--- src/rtl/sound_pkg.sv ---
// Shared definitions for the sound sequencer: FSM state encoding, default
// tone durations and the counter widths used by the FSM and its timer.
package sound_pkg;

    typedef enum logic [1:0] {
        ST_IDLE    = 2'd0,
        ST_ERR     = 2'd1,
        ST_WIN_ON  = 2'd2,
        ST_WIN_OFF = 2'd3
    } state_e;

    localparam int unsigned CNT_W   = 32;
    localparam int unsigned BEEPS_W = 8;

    localparam int unsigned DEF_ERR_CYCLES     = 50_000_000;
    localparam int unsigned DEF_WIN_ON_CYCLES  = 12_500_000;
    localparam int unsigned DEF_WIN_OFF_CYCLES = 12_500_000;
    localparam int unsigned DEF_WIN_BEEPS      = 3;

endpackage

--- src/rtl/snd_timer.sv ---
// Loadable down-counter holding the cycles remaining in the current FSM state.
// It saturates at zero; a load always wins over counting.
module snd_timer
    import sound_pkg::*;
(
    input  logic             clk,
    input  logic             rst,
    input  logic             load,
    input  logic [CNT_W-1:0] load_val,
    output logic             zero
);

    logic [CNT_W-1:0] cnt_q;

    // NOTE: state registers use non-blocking assignments so every flop samples pre-edge values.
    always_ff @(posedge clk or posedge rst) begin
        if (rst) begin
            cnt_q <= '0;
        end else if (load) begin
            cnt_q <= load_val;
        end else if (cnt_q != '0) begin
            cnt_q <= cnt_q - CNT_W'(1);
        end
    end

    assign zero = (cnt_q == '0);

endmodule

--- src/rtl/sound_sequencer.sv ---
// Turns one-cycle game event pulses into timed speaker enables: an error tone
// and a multi-beep victory pattern. Optional macro: SOUND_SEQUENCER_MUTE_EN.
module sound_sequencer
    import sound_pkg::*;
#(
    parameter int unsigned ERR_CYCLES     = DEF_ERR_CYCLES,
    parameter int unsigned WIN_ON_CYCLES  = DEF_WIN_ON_CYCLES,
    parameter int unsigned WIN_OFF_CYCLES = DEF_WIN_OFF_CYCLES,
    parameter int unsigned WIN_BEEPS      = DEF_WIN_BEEPS
) (
    input  logic clk,
    input  logic rst,
    input  logic err_pulse,
    input  logic win_pulse,
`ifdef SOUND_SEQUENCER_MUTE_EN
    input  logic mute,
`endif
    output logic activate_sound,
    output logic victory,
    output logic busy
);

    localparam logic [CNT_W-1:0]   ERR_LOAD   = CNT_W'(ERR_CYCLES - 1);
    localparam logic [CNT_W-1:0]   ON_LOAD    = CNT_W'(WIN_ON_CYCLES - 1);
    localparam logic [CNT_W-1:0]   OFF_LOAD   = CNT_W'(WIN_OFF_CYCLES - 1);
    localparam logic [BEEPS_W-1:0] BEEPS_LOAD = BEEPS_W'(WIN_BEEPS - 1);

    state_e             state_q, state_d;
    logic [BEEPS_W-1:0] beeps_q, beeps_d;
    logic               load;
    logic [CNT_W-1:0]   load_val;
    logic               cnt_zero;
    logic               act_q, vic_q, busy_q;

    snd_timer u_timer (
        .clk      (clk),
        .rst      (rst),
        .load     (load),
        .load_val (load_val),
        .zero     (cnt_zero)
    );

    // NOTE: every signal gets a default before the case so no latches are inferred.
    always_comb begin
        state_d  = state_q;
        beeps_d  = beeps_q;
        load     = 1'b0;
        load_val = '0;
        case (state_q)
            ST_IDLE, ST_ERR: begin
                if (win_pulse) begin
                    state_d  = ST_WIN_ON;
                    load     = 1'b1;
                    load_val = ON_LOAD;
                    beeps_d  = BEEPS_LOAD;
                end else if (err_pulse) begin
                    state_d  = ST_ERR;
                    load     = 1'b1;
                    load_val = ERR_LOAD;
                end else if (state_q == ST_ERR && cnt_zero) begin
                    state_d = ST_IDLE;
                end
            end
            ST_WIN_ON: begin
                if (cnt_zero) begin
                    if (beeps_q == '0) begin
                        state_d = ST_IDLE;
                    end else begin
                        state_d  = ST_WIN_OFF;
                        load     = 1'b1;
                        load_val = OFF_LOAD;
                    end
                end
            end
            ST_WIN_OFF: begin
                if (cnt_zero) begin
                    state_d  = ST_WIN_ON;
                    load     = 1'b1;
                    load_val = ON_LOAD;
                    beeps_d  = beeps_q - BEEPS_W'(1);
                end
            end
            default: state_d = ST_IDLE;
        endcase
    end

    // Outputs are registered from the next state so they align with state_q.
    always_ff @(posedge clk or posedge rst) begin
        if (rst) begin
            state_q <= ST_IDLE;
            beeps_q <= '0;
            act_q   <= 1'b0;
            vic_q   <= 1'b0;
            busy_q  <= 1'b0;
        end else begin
            state_q <= state_d;
            beeps_q <= beeps_d;
            act_q   <= (state_d == ST_ERR);
            vic_q   <= (state_d == ST_WIN_ON);
            busy_q  <= (state_d != ST_IDLE);
        end
    end

`ifdef SOUND_SEQUENCER_MUTE_EN
    assign activate_sound = act_q & ~mute;
    assign victory        = vic_q & ~mute;
`else
    assign activate_sound = act_q;
    assign victory        = vic_q;
`endif
    assign busy = busy_q;

endmodule

--- config.mk ---
export PLATFORM = asap7
export DESIGN_NAME = sound_sequencer
export DESIGN_NICKNAME = d
export VERILOG_FILES = /design/src/rtl/sound_pkg.sv /design/src/rtl/snd_timer.sv /design/src/rtl/sound_sequencer.sv
export SDC_FILE = /design/constraint.sdc
export NUM_CORES = 1
export LEC_CHECK = 0
export BUFFER_PORTS_ARGS = -buffer_cell BUFx2_ASAP7_75t_R
export CAP_MARGIN = 15
export CORE_MARGIN = 3
export CORE_UTILIZATION = 27
export CORNER = BC
export CTS_BUF_LIST = BUFx4_ASAP7_75t_R
export CTS_CLUSTER_SIZE = 8
export DETAILED_ROUTE_END_ITERATION = 10
export GPL_TIMING_DRIVEN = 1
export PLACE_DENSITY = 0.4
export SYNTH_ARGS = -nofsm -noshare
export SYNTH_HDL_FRONTEND = slang
export SYNTH_SLANG_ARGS = --single-unit
--- constraint.sdc ---
# times in ps, capacitances in fF
create_clock -name clk -period 770 [get_ports clk]
set_clock_uncertainty 20 [all_clocks]
set_input_delay 154 -clock clk [delete_from_list [all_inputs] [get_ports clk]]
set_output_delay 154 -clock clk [all_outputs]
set_load 2 [all_outputs]
==> results of run 1 <==
-- metrics by stage --
step	power (mW)	hold slack, ps	utilization
after global placement	0.06683	17.58	0.3131
after global routing	0.1196	19.31	0.3186
after detailed placement	0.06687	17.23	0.3131
after floorplan	0.06583	15.33	-
final	0.1142	16.65	0.3186
after CTS	0.1167	17.34	0.3186
-- Yosys cell counts (4+ instances only) --
library cell,number
AND3x1,21
OA21x2,7
AO21x1,9
DFFASRHQNx1,45
NAND3x1,4
XOR2x2,9
AND5x1,8
OR2x2,4
XNOR2x2,20
AND4x2,9
AND4x1,12
AOI21x1,6
NAND2x1,22
NOR2x1,4
INVx1,9
AND2x2,24
-- worst max-delay path by stage --
| stage | endpoint | slack, ps | cells past startpoint |
|---|---|---|---|
| floorplan | u_timer.cnt_q[28] | 493 | 4 |
| global placement | u_timer.cnt_q[5] | 432 | 5 |
| detailed placement | u_timer.cnt_q[5] | 429 | 5 |
| CTS | u_timer.cnt_q[5] | 444 | 6 |
| global route | u_timer.cnt_q[5] | 432 | 6 |
| finish | u_timer.cnt_q[5] | 445 | 6 |
-- per-layer routing --
| layer | up-vias | global-route usage | wire (um) |
|---|---|---|---|
| M1 | 878 | - | - |
| M2 | 1394 | 0.06583 | 328 |
| M3 | 49 | 0.05172 | 332 |
| M4 | 6 | 0.01101 | 31 |
| M5 | 0 | 0.006774 | 9 |
| M6 | 0 | 0 | 0 |
| M7 | - | 0 | 0 |
-- sequential cells by signal, summed over array words and instances, names as in the netlist --
register	flops
activate_sound	1
beeps_q	8
busy	1
state_q	2
u_timer.cnt_q	32
victory	1
-- cells by family (layout without fill, tap and decap cells) --
kind of cell / after synthesis / in the layout / synth area share
AOI/OAI and AO/OA: 29 / 29 / 0.08594
buffers and inverters: 15 / 24 / 0.02695
xor gates and xnor gates: 31 / 31 / 0.1340
and+or+nand+nor: 114 / 114 / 0.2949
other: 1 / 45 / 0.001172
DFF: 45 / 45 / 0.4570
-- area by class of cell --
type	instances	area, sq um	area share
tie cells	45	1.968	0.04649
well taps	84	2.449	0.05785
multi-input cells	174	19.22	0.4539
clock inverters	2	0.1166	0.002755
clock buffers	6	0.6124	0.01446
repair buffers	7	0.5249	0.01240
inverters	9	0.3937	0.009298
flip-flops and latches	45	17.06	0.4029
-- where the power goes --
part / total (mW) / internal, mW / switching, mW
Combinational: 0.00462 / 0.000436 / 0.00417
Clock: 0.0493 / 0.0195 / 0.0298
Sequential: 0.0603 / 0.0603 / 0
-- critical path, delay by kind of cell (launching register included) --
family,cells,cell delay [ps]
simple gates,5,176
flops,1,53
compound gates,1,56
==> run metrics, run 1 <==
highest clock rate a little over 3000 MHz; count of cell types in the netlist 30; CTS max path bufs 2; Critical R2R Launch u_timer.cnt_q[25]; setup slack at placement 429.4 ps; cell area power density 2697 mW/mm^2; Tot GR Track Use 0.02785; worst skew pair latency 45 ps; sequential share of the synthesized area 0.4570; synth warn 1; port bufs 6; # IOs 7; CP Capture Type flop; Post-DRT Antenna Nets 0; delay of the slowest critical-path stage 56 ps; top cell type's share of synthesized area 0.4570; Final period util 0.4218; Hold Startpoint u_timer.cnt_q[31]; placed cells 364; crit path max fanout 28; chip width 17.76 um; total core area 132.9 sq um; slowest CP cell OA31x2; reg2reg path depth 6; Hold Path End u_timer.cnt_q[31]; Max Slew Vio Count 0; CTS tree done; Gate Count Post-Synth about 240; register bit total from synthesis 45; DR iter-0 viols 40; RD Place Congestion 0.5014; static leakage between 20 and 25 nW; Final setup viols 0; total CTS buffers 5; global route overflow 0; final wirelength 703 um; TNS Setup 0 ps; CP required around 780 ps; antenna diode count 0; Setup WS post-layout 445.2 ps; cell area after synthesis 37.33 sq um; placed instance area 41.61 sq um; Crit. Startpoint u_timer.cnt_q[25]; actual slew at the worst max-slew pin 102.9 ps; die span in y between 15 and 20 um; CTS sink count 45; setup bufs post-CTS 0; Max Cap Viol 0; Synth-to-Final Area Change 13.44%; reg2reg end u_timer.cnt_q[5]; Std-Cell Rows 42; first-pass GRT wire length 1.120 mm; pin count of the biggest net entering global routing 46; Worst EP arrival 337 ps; vias 2327; DRC errors left 0; most frequent cells in the layout DFFASRHQNx1, TIEHIx1, AND2x2; Starting Density 0.2809; fraction of layout cells with a size suffix above 1 0.3194; Detailed Routing Iterations Pass 1 3; flop-to-flop setup slack 445 ps; cts hold-fix bufs 0; type of origin of the critical path flop; vias in the first global route 2099; dominant synthesized flop cell DFFASRHQNx1; clock-pin slew on the worst setup and hold paths around 19 ps; Vias/cell 6.255; worst-path cell chain AND4x1 -> NAND2x1 -> OR4x1 -> OA31x2 -> NAND2x1 -> AND2x2; H-tree levels 2; Avg Inst Size Synth 0.1588 sq um; post-CTS sizing 0; WL/cell 1.890 um; relative slew slack 0.6784; fin cells approximately 370; most used cell, CP NAND2x1; Peak VDD IR 0.8840 mV; unrepaired setup endpoints after global routing no; min cycle time layout 324.8 ps; Fillers 646; Design Area, Final 42.34 sq um; hold depth 1; CP Class reg -> reg; Async SR Flop Fraction 1.000; Synth area leader DFFASRHQNx1; synth top area cells DFFASRHQNx1, XNOR2x2, AND2x2; post-DP HPWL a little under 500 um; nets 291; overall die area 315.3 sq um; outcome completed; root buf cell BUFx4; final hold vios 0; HP Class reg -> reg
No activity file was read; power rests on OpenSTA's default activity.
==> run 2: changes to the inputs <==
--- a/config.mk
+++ b/config.mk
@@ -5,6 +5,7 @@
 export SDC_FILE = /design/constraint.sdc
 export NUM_CORES = 1
 export LEC_CHECK = 0
+export ABC_AREA = 1
 export BUFFER_PORTS_ARGS = -buffer_cell BUFx2_ASAP7_75t_R
 export CAP_MARGIN = 15
 export CORE_MARGIN = 3
@@ -14,7 +15,7 @@
 export CTS_CLUSTER_SIZE = 8
 export DETAILED_ROUTE_END_ITERATION = 10
 export GPL_TIMING_DRIVEN = 1
-export PLACE_DENSITY = 0.4
+export PLACE_DENSITY = 0.42
 export SYNTH_ARGS = -nofsm -noshare
 export SYNTH_HDL_FRONTEND = slang
 export SYNTH_SLANG_ARGS = --single-unit
==> constraint.sdc (replaced) <==
# times in ps, capacitances in fF
create_clock -name clk -period 290 [get_ports clk]
set_clock_uncertainty 20 [all_clocks]
set_input_delay 58 -clock clk [delete_from_list [all_inputs] [get_ports clk]]
set_output_delay 58 -clock clk [all_outputs]
set_load 2 [all_outputs]
==> run 2 against run 1 <==
Effect of this change:
- area after synthesis up 11%
- clock-buffer cell count did not move
- combinational power grew to 45 times the previous value
- maximum frequency increased by 18%
- register-to-register slack got worse by 430 ps
- die area grew 7.1%
- routed wire length is 5.1% higher
- critical path depth grew 3
- critical path type unchanged
- sequential share of layout area fell by 4.1 points
- first-iteration DRC count up 18%
- synthesized cell count rose by 26%
==> run metrics, run 2 <==
chip width 18.38 um (+3.5%); delay of the slowest critical-path stage 58 ps (+2 ps); top cell type's share of synthesized area 0.4126 (-0.04448); biggest regs u_timer.cnt_q: 32 flops, beeps_q: 8 flops, state_q: 2 flops; worst-path cell chain NAND2x2 -> NOR2x2 -> NAND2x2 -> NOR2x2 -> BUFx3 -> NAND2x1 -> NOR2x1 -> NAND3x1 -> AND3x1; DR top layer M5; total CTS buffers 5 (unchanged); port bufs 6 (unchanged); Detailed Routing Iterations Pass 1 2 (-1); combinational power share 0.332 (+0.292); Final setup viols 0 (unchanged); TNS Setup 0 ps (unchanged); synth top area cells DFFASRHQNx1, NAND2x1, NOR2x1; RD Place Congestion 0.5005 (-0.18%); Max Slew Vio Count 0 (unchanged); global route overflow 0 (unchanged); final hold vios 0 (unchanged); pin count of the biggest net entering global routing 32 (-30%); cts hold-fix bufs 0 (unchanged); DRC errors left 0 (unchanged); post-CTS sizing 0 (unchanged); CTS max path bufs 2 (unchanged); CP required 302 ps (-480 ps); unrepaired setup endpoints after global routing no; crit path max fanout 7 (-75%); most common cell after layout, fill and taps aside NAND2x1; slowest CP cell DFFASRHQNx1; Synth-to-Final Area Change 14.10%; static leakage 24.61 nW (+7.4%); post-DP HPWL 551.3 um (+13%); Async SR Flop Fraction 1.000 (unchanged); cell area after synthesis 41.35 sq um (+11%); Crit. Startpoint u_timer.cnt_q[0]; synth warn 1 (unchanged); Worst EP arrival 287 ps (-50 ps); CTS tree done; reg2reg path depth 9 (+3); M4 wire length 22 um (-29%); Max Cap Viol 0 (unchanged); relative slew slack 0.6666 (-0.01173); dominant synthesized flop cell DFFASRHQNx1; min cycle time layout 274.9 ps (-49.89 ps); sequential share of power 0.465 (-0.063); most frequent cells in the layout NAND2x1, DFFASRHQNx1, TIEHIx1; Tot GR Track Use 0.02775 (-0.00009273); HP Class in -> async; # IOs 7 (unchanged); vias in the first global route 2378 (+13%); CP endpoint u_timer.cnt_q[31]; die span in y 18.38 um (+3.5%); max reg flops 32 (unchanged); WL/cell 1.661 um (-12%); Synth area leader DFFASRHQNx1; root buf cell BUFx4; Starting Density 0.2827 (+0.001807); Post-DRT Antenna Nets 0 (unchanged); Std-Cell Rows 44 (+4.8%); Clk pwr share 0.203 (-0.229); Most flops, register u_timer.cnt_q; sequential share of the synthesized area 0.4126 (-0.04448); CP Capture Type flop; final wirelength 739 um (+5.1%); count of cell types in the netlist 27 (-10%); cell area power density 13310 mW/mm^2 (+390%); register bit total from synthesis 45 (unchanged); Peak VDD IR 2.595 mV (+190%); total core area 146.3 sq um (+10%); DR iter-0 viols 47 (+18%); utilization after layout 0.3226 (+0.003937); flop-to-flop setup slack 15 ps (-430 ps); Gate Count Post-Synth 296 (+26%); vias 2496 (+7.3%); switch share 0.3490 (+0.05194); type of origin of the critical path flop; fraction of layout cells with a size suffix above 1 0.1933 (-0.1262); most common cell in the netlist NAND2x1; highest clock rate 3637 MHz (+18%); outcome completed; Final period util 0.9480 (+0.5262); Vias/cell 5.609 (-10%); P_sw 0.2191 mW (+550%); clock-pin slew on the worst setup and hold paths 19 ps (about the same); Critical R2R Launch u_timer.cnt_q[0]; reg2reg end u_timer.cnt_q[31]; CP Class reg -> reg; wl on M2 316 um (-3.7%); Avg Inst Size Synth 0.1397 sq um (-12%); actual slew at the worst max-slew pin 106.7 ps (+3.755 ps); Post-synth top cells NAND2x1, DFFASRHQNx1, INVx1, NOR2x1, AO21x1; antenna diode count 0 (unchanged); M3 Routed Length 376 um (+13%); nets 361 (+24%); first-pass GRT wire length 1.198 mm (+7.0%); overall die area 337.6 sq um (+7.1%); H-tree levels 2 (unchanged); Fillers 741 (+15%); Int Pwr 0.4086 mW (+410%); setup bufs post-CTS 0 (unchanged); worst skew pair latency 44 ps (about the same); CTS sink count 45 (unchanged)
==> run 2: area by class of cell <==
type | instances | area, sq um | share of cell area
Timing Repair Buffer | 16 | 1.371 | 0.02905
Inverter | 38 | 1.720 | 0.03646
Clock inverter | 1 | 0.05832 | 0.001236
Sequential cell | 45 | 17.06 | 0.3616
Clock buffer | 6 | 0.6124 | 0.01298
Multi-Input combinational cell | 206 | 21.83 | 0.4626
Tie cell | 45 | 1.968 | 0.04172
Tap cell | 88 | 2.566 | 0.05439
==> run 2: routing by layer <==
metal | up-vias | track usage
M1 | 1007 | -
M2 | 1421 | 0.05933
M3 | 50 | 0.05582
M4 | 18 | 0.008568
M5 | 0 | 0.01077
M6 | 0 | 0
M7 | - | 0
==> run 2: worst min path at each step <==
stage               startpoint          to  slack, ps  cells past startpoint
CTS                        rst  beeps_q[0]         16                      2
floorplan           beeps_q[3]  beeps_q[3]         18                      1
global placement    beeps_q[3]  beeps_q[3]         20                      1
detailed placement  beeps_q[3]  beeps_q[3]         20                      1
global route               rst  beeps_q[4]         17                      2
finish                     rst  beeps_q[0]         15                      2
==> run 2: stage by stage <==
step | instance area, sq um | worst slack (ps) | power, mW | cells | hold WS, ps
2_1_floorplan | 43.27 | 14.60 | 0.4880 | 340 | 18.28
3_3_place_gp | 46.51 | 14.91 | 0.5074 | 438 | 20.07
3_5_place_dp | 46.51 | 15.86 | 0.5074 | 438 | 20.13
4_1_cts | 47.18 | 14.10 | 0.6355 | 445 | 16.35
5_1_grt | 47.18 | 3.343 | 0.6540 | 445 | 16.68
6_report | 47.18 | 15.07 | 0.6278 | 445 | 14.83
==> run 2: cell families after synthesis <==
logic type             count (synthesis)  synth area share
flip-flops                            45            0.4126
buffers and inverters                 44           0.05853
other                                  1          0.001058
AO/OA/AOI/OAI                         58            0.1520
AND/OR/NAND/NOR                      130            0.3061
XOR/XNOR                              18           0.06982
==> run 2: critical path: cells and delay by family (launching register included) <==
family | cells | cell delay, ps
and+or+nand+nor | 8 | 159
DFF | 1 | 58
buffers and inverters | 1 | 22
==> run 2: power groups by stage <==
stage	Sequential (mW)	Clock [mW]	Combinational (mW)
floorplan	0.294	0	0.194
CTS	0.293	0.133	0.210
finish	0.292	0.127	0.208
detailed placement	0.299	0	0.209
global route	0.295	0.140	0.219
global placement	0.298	0	0.209
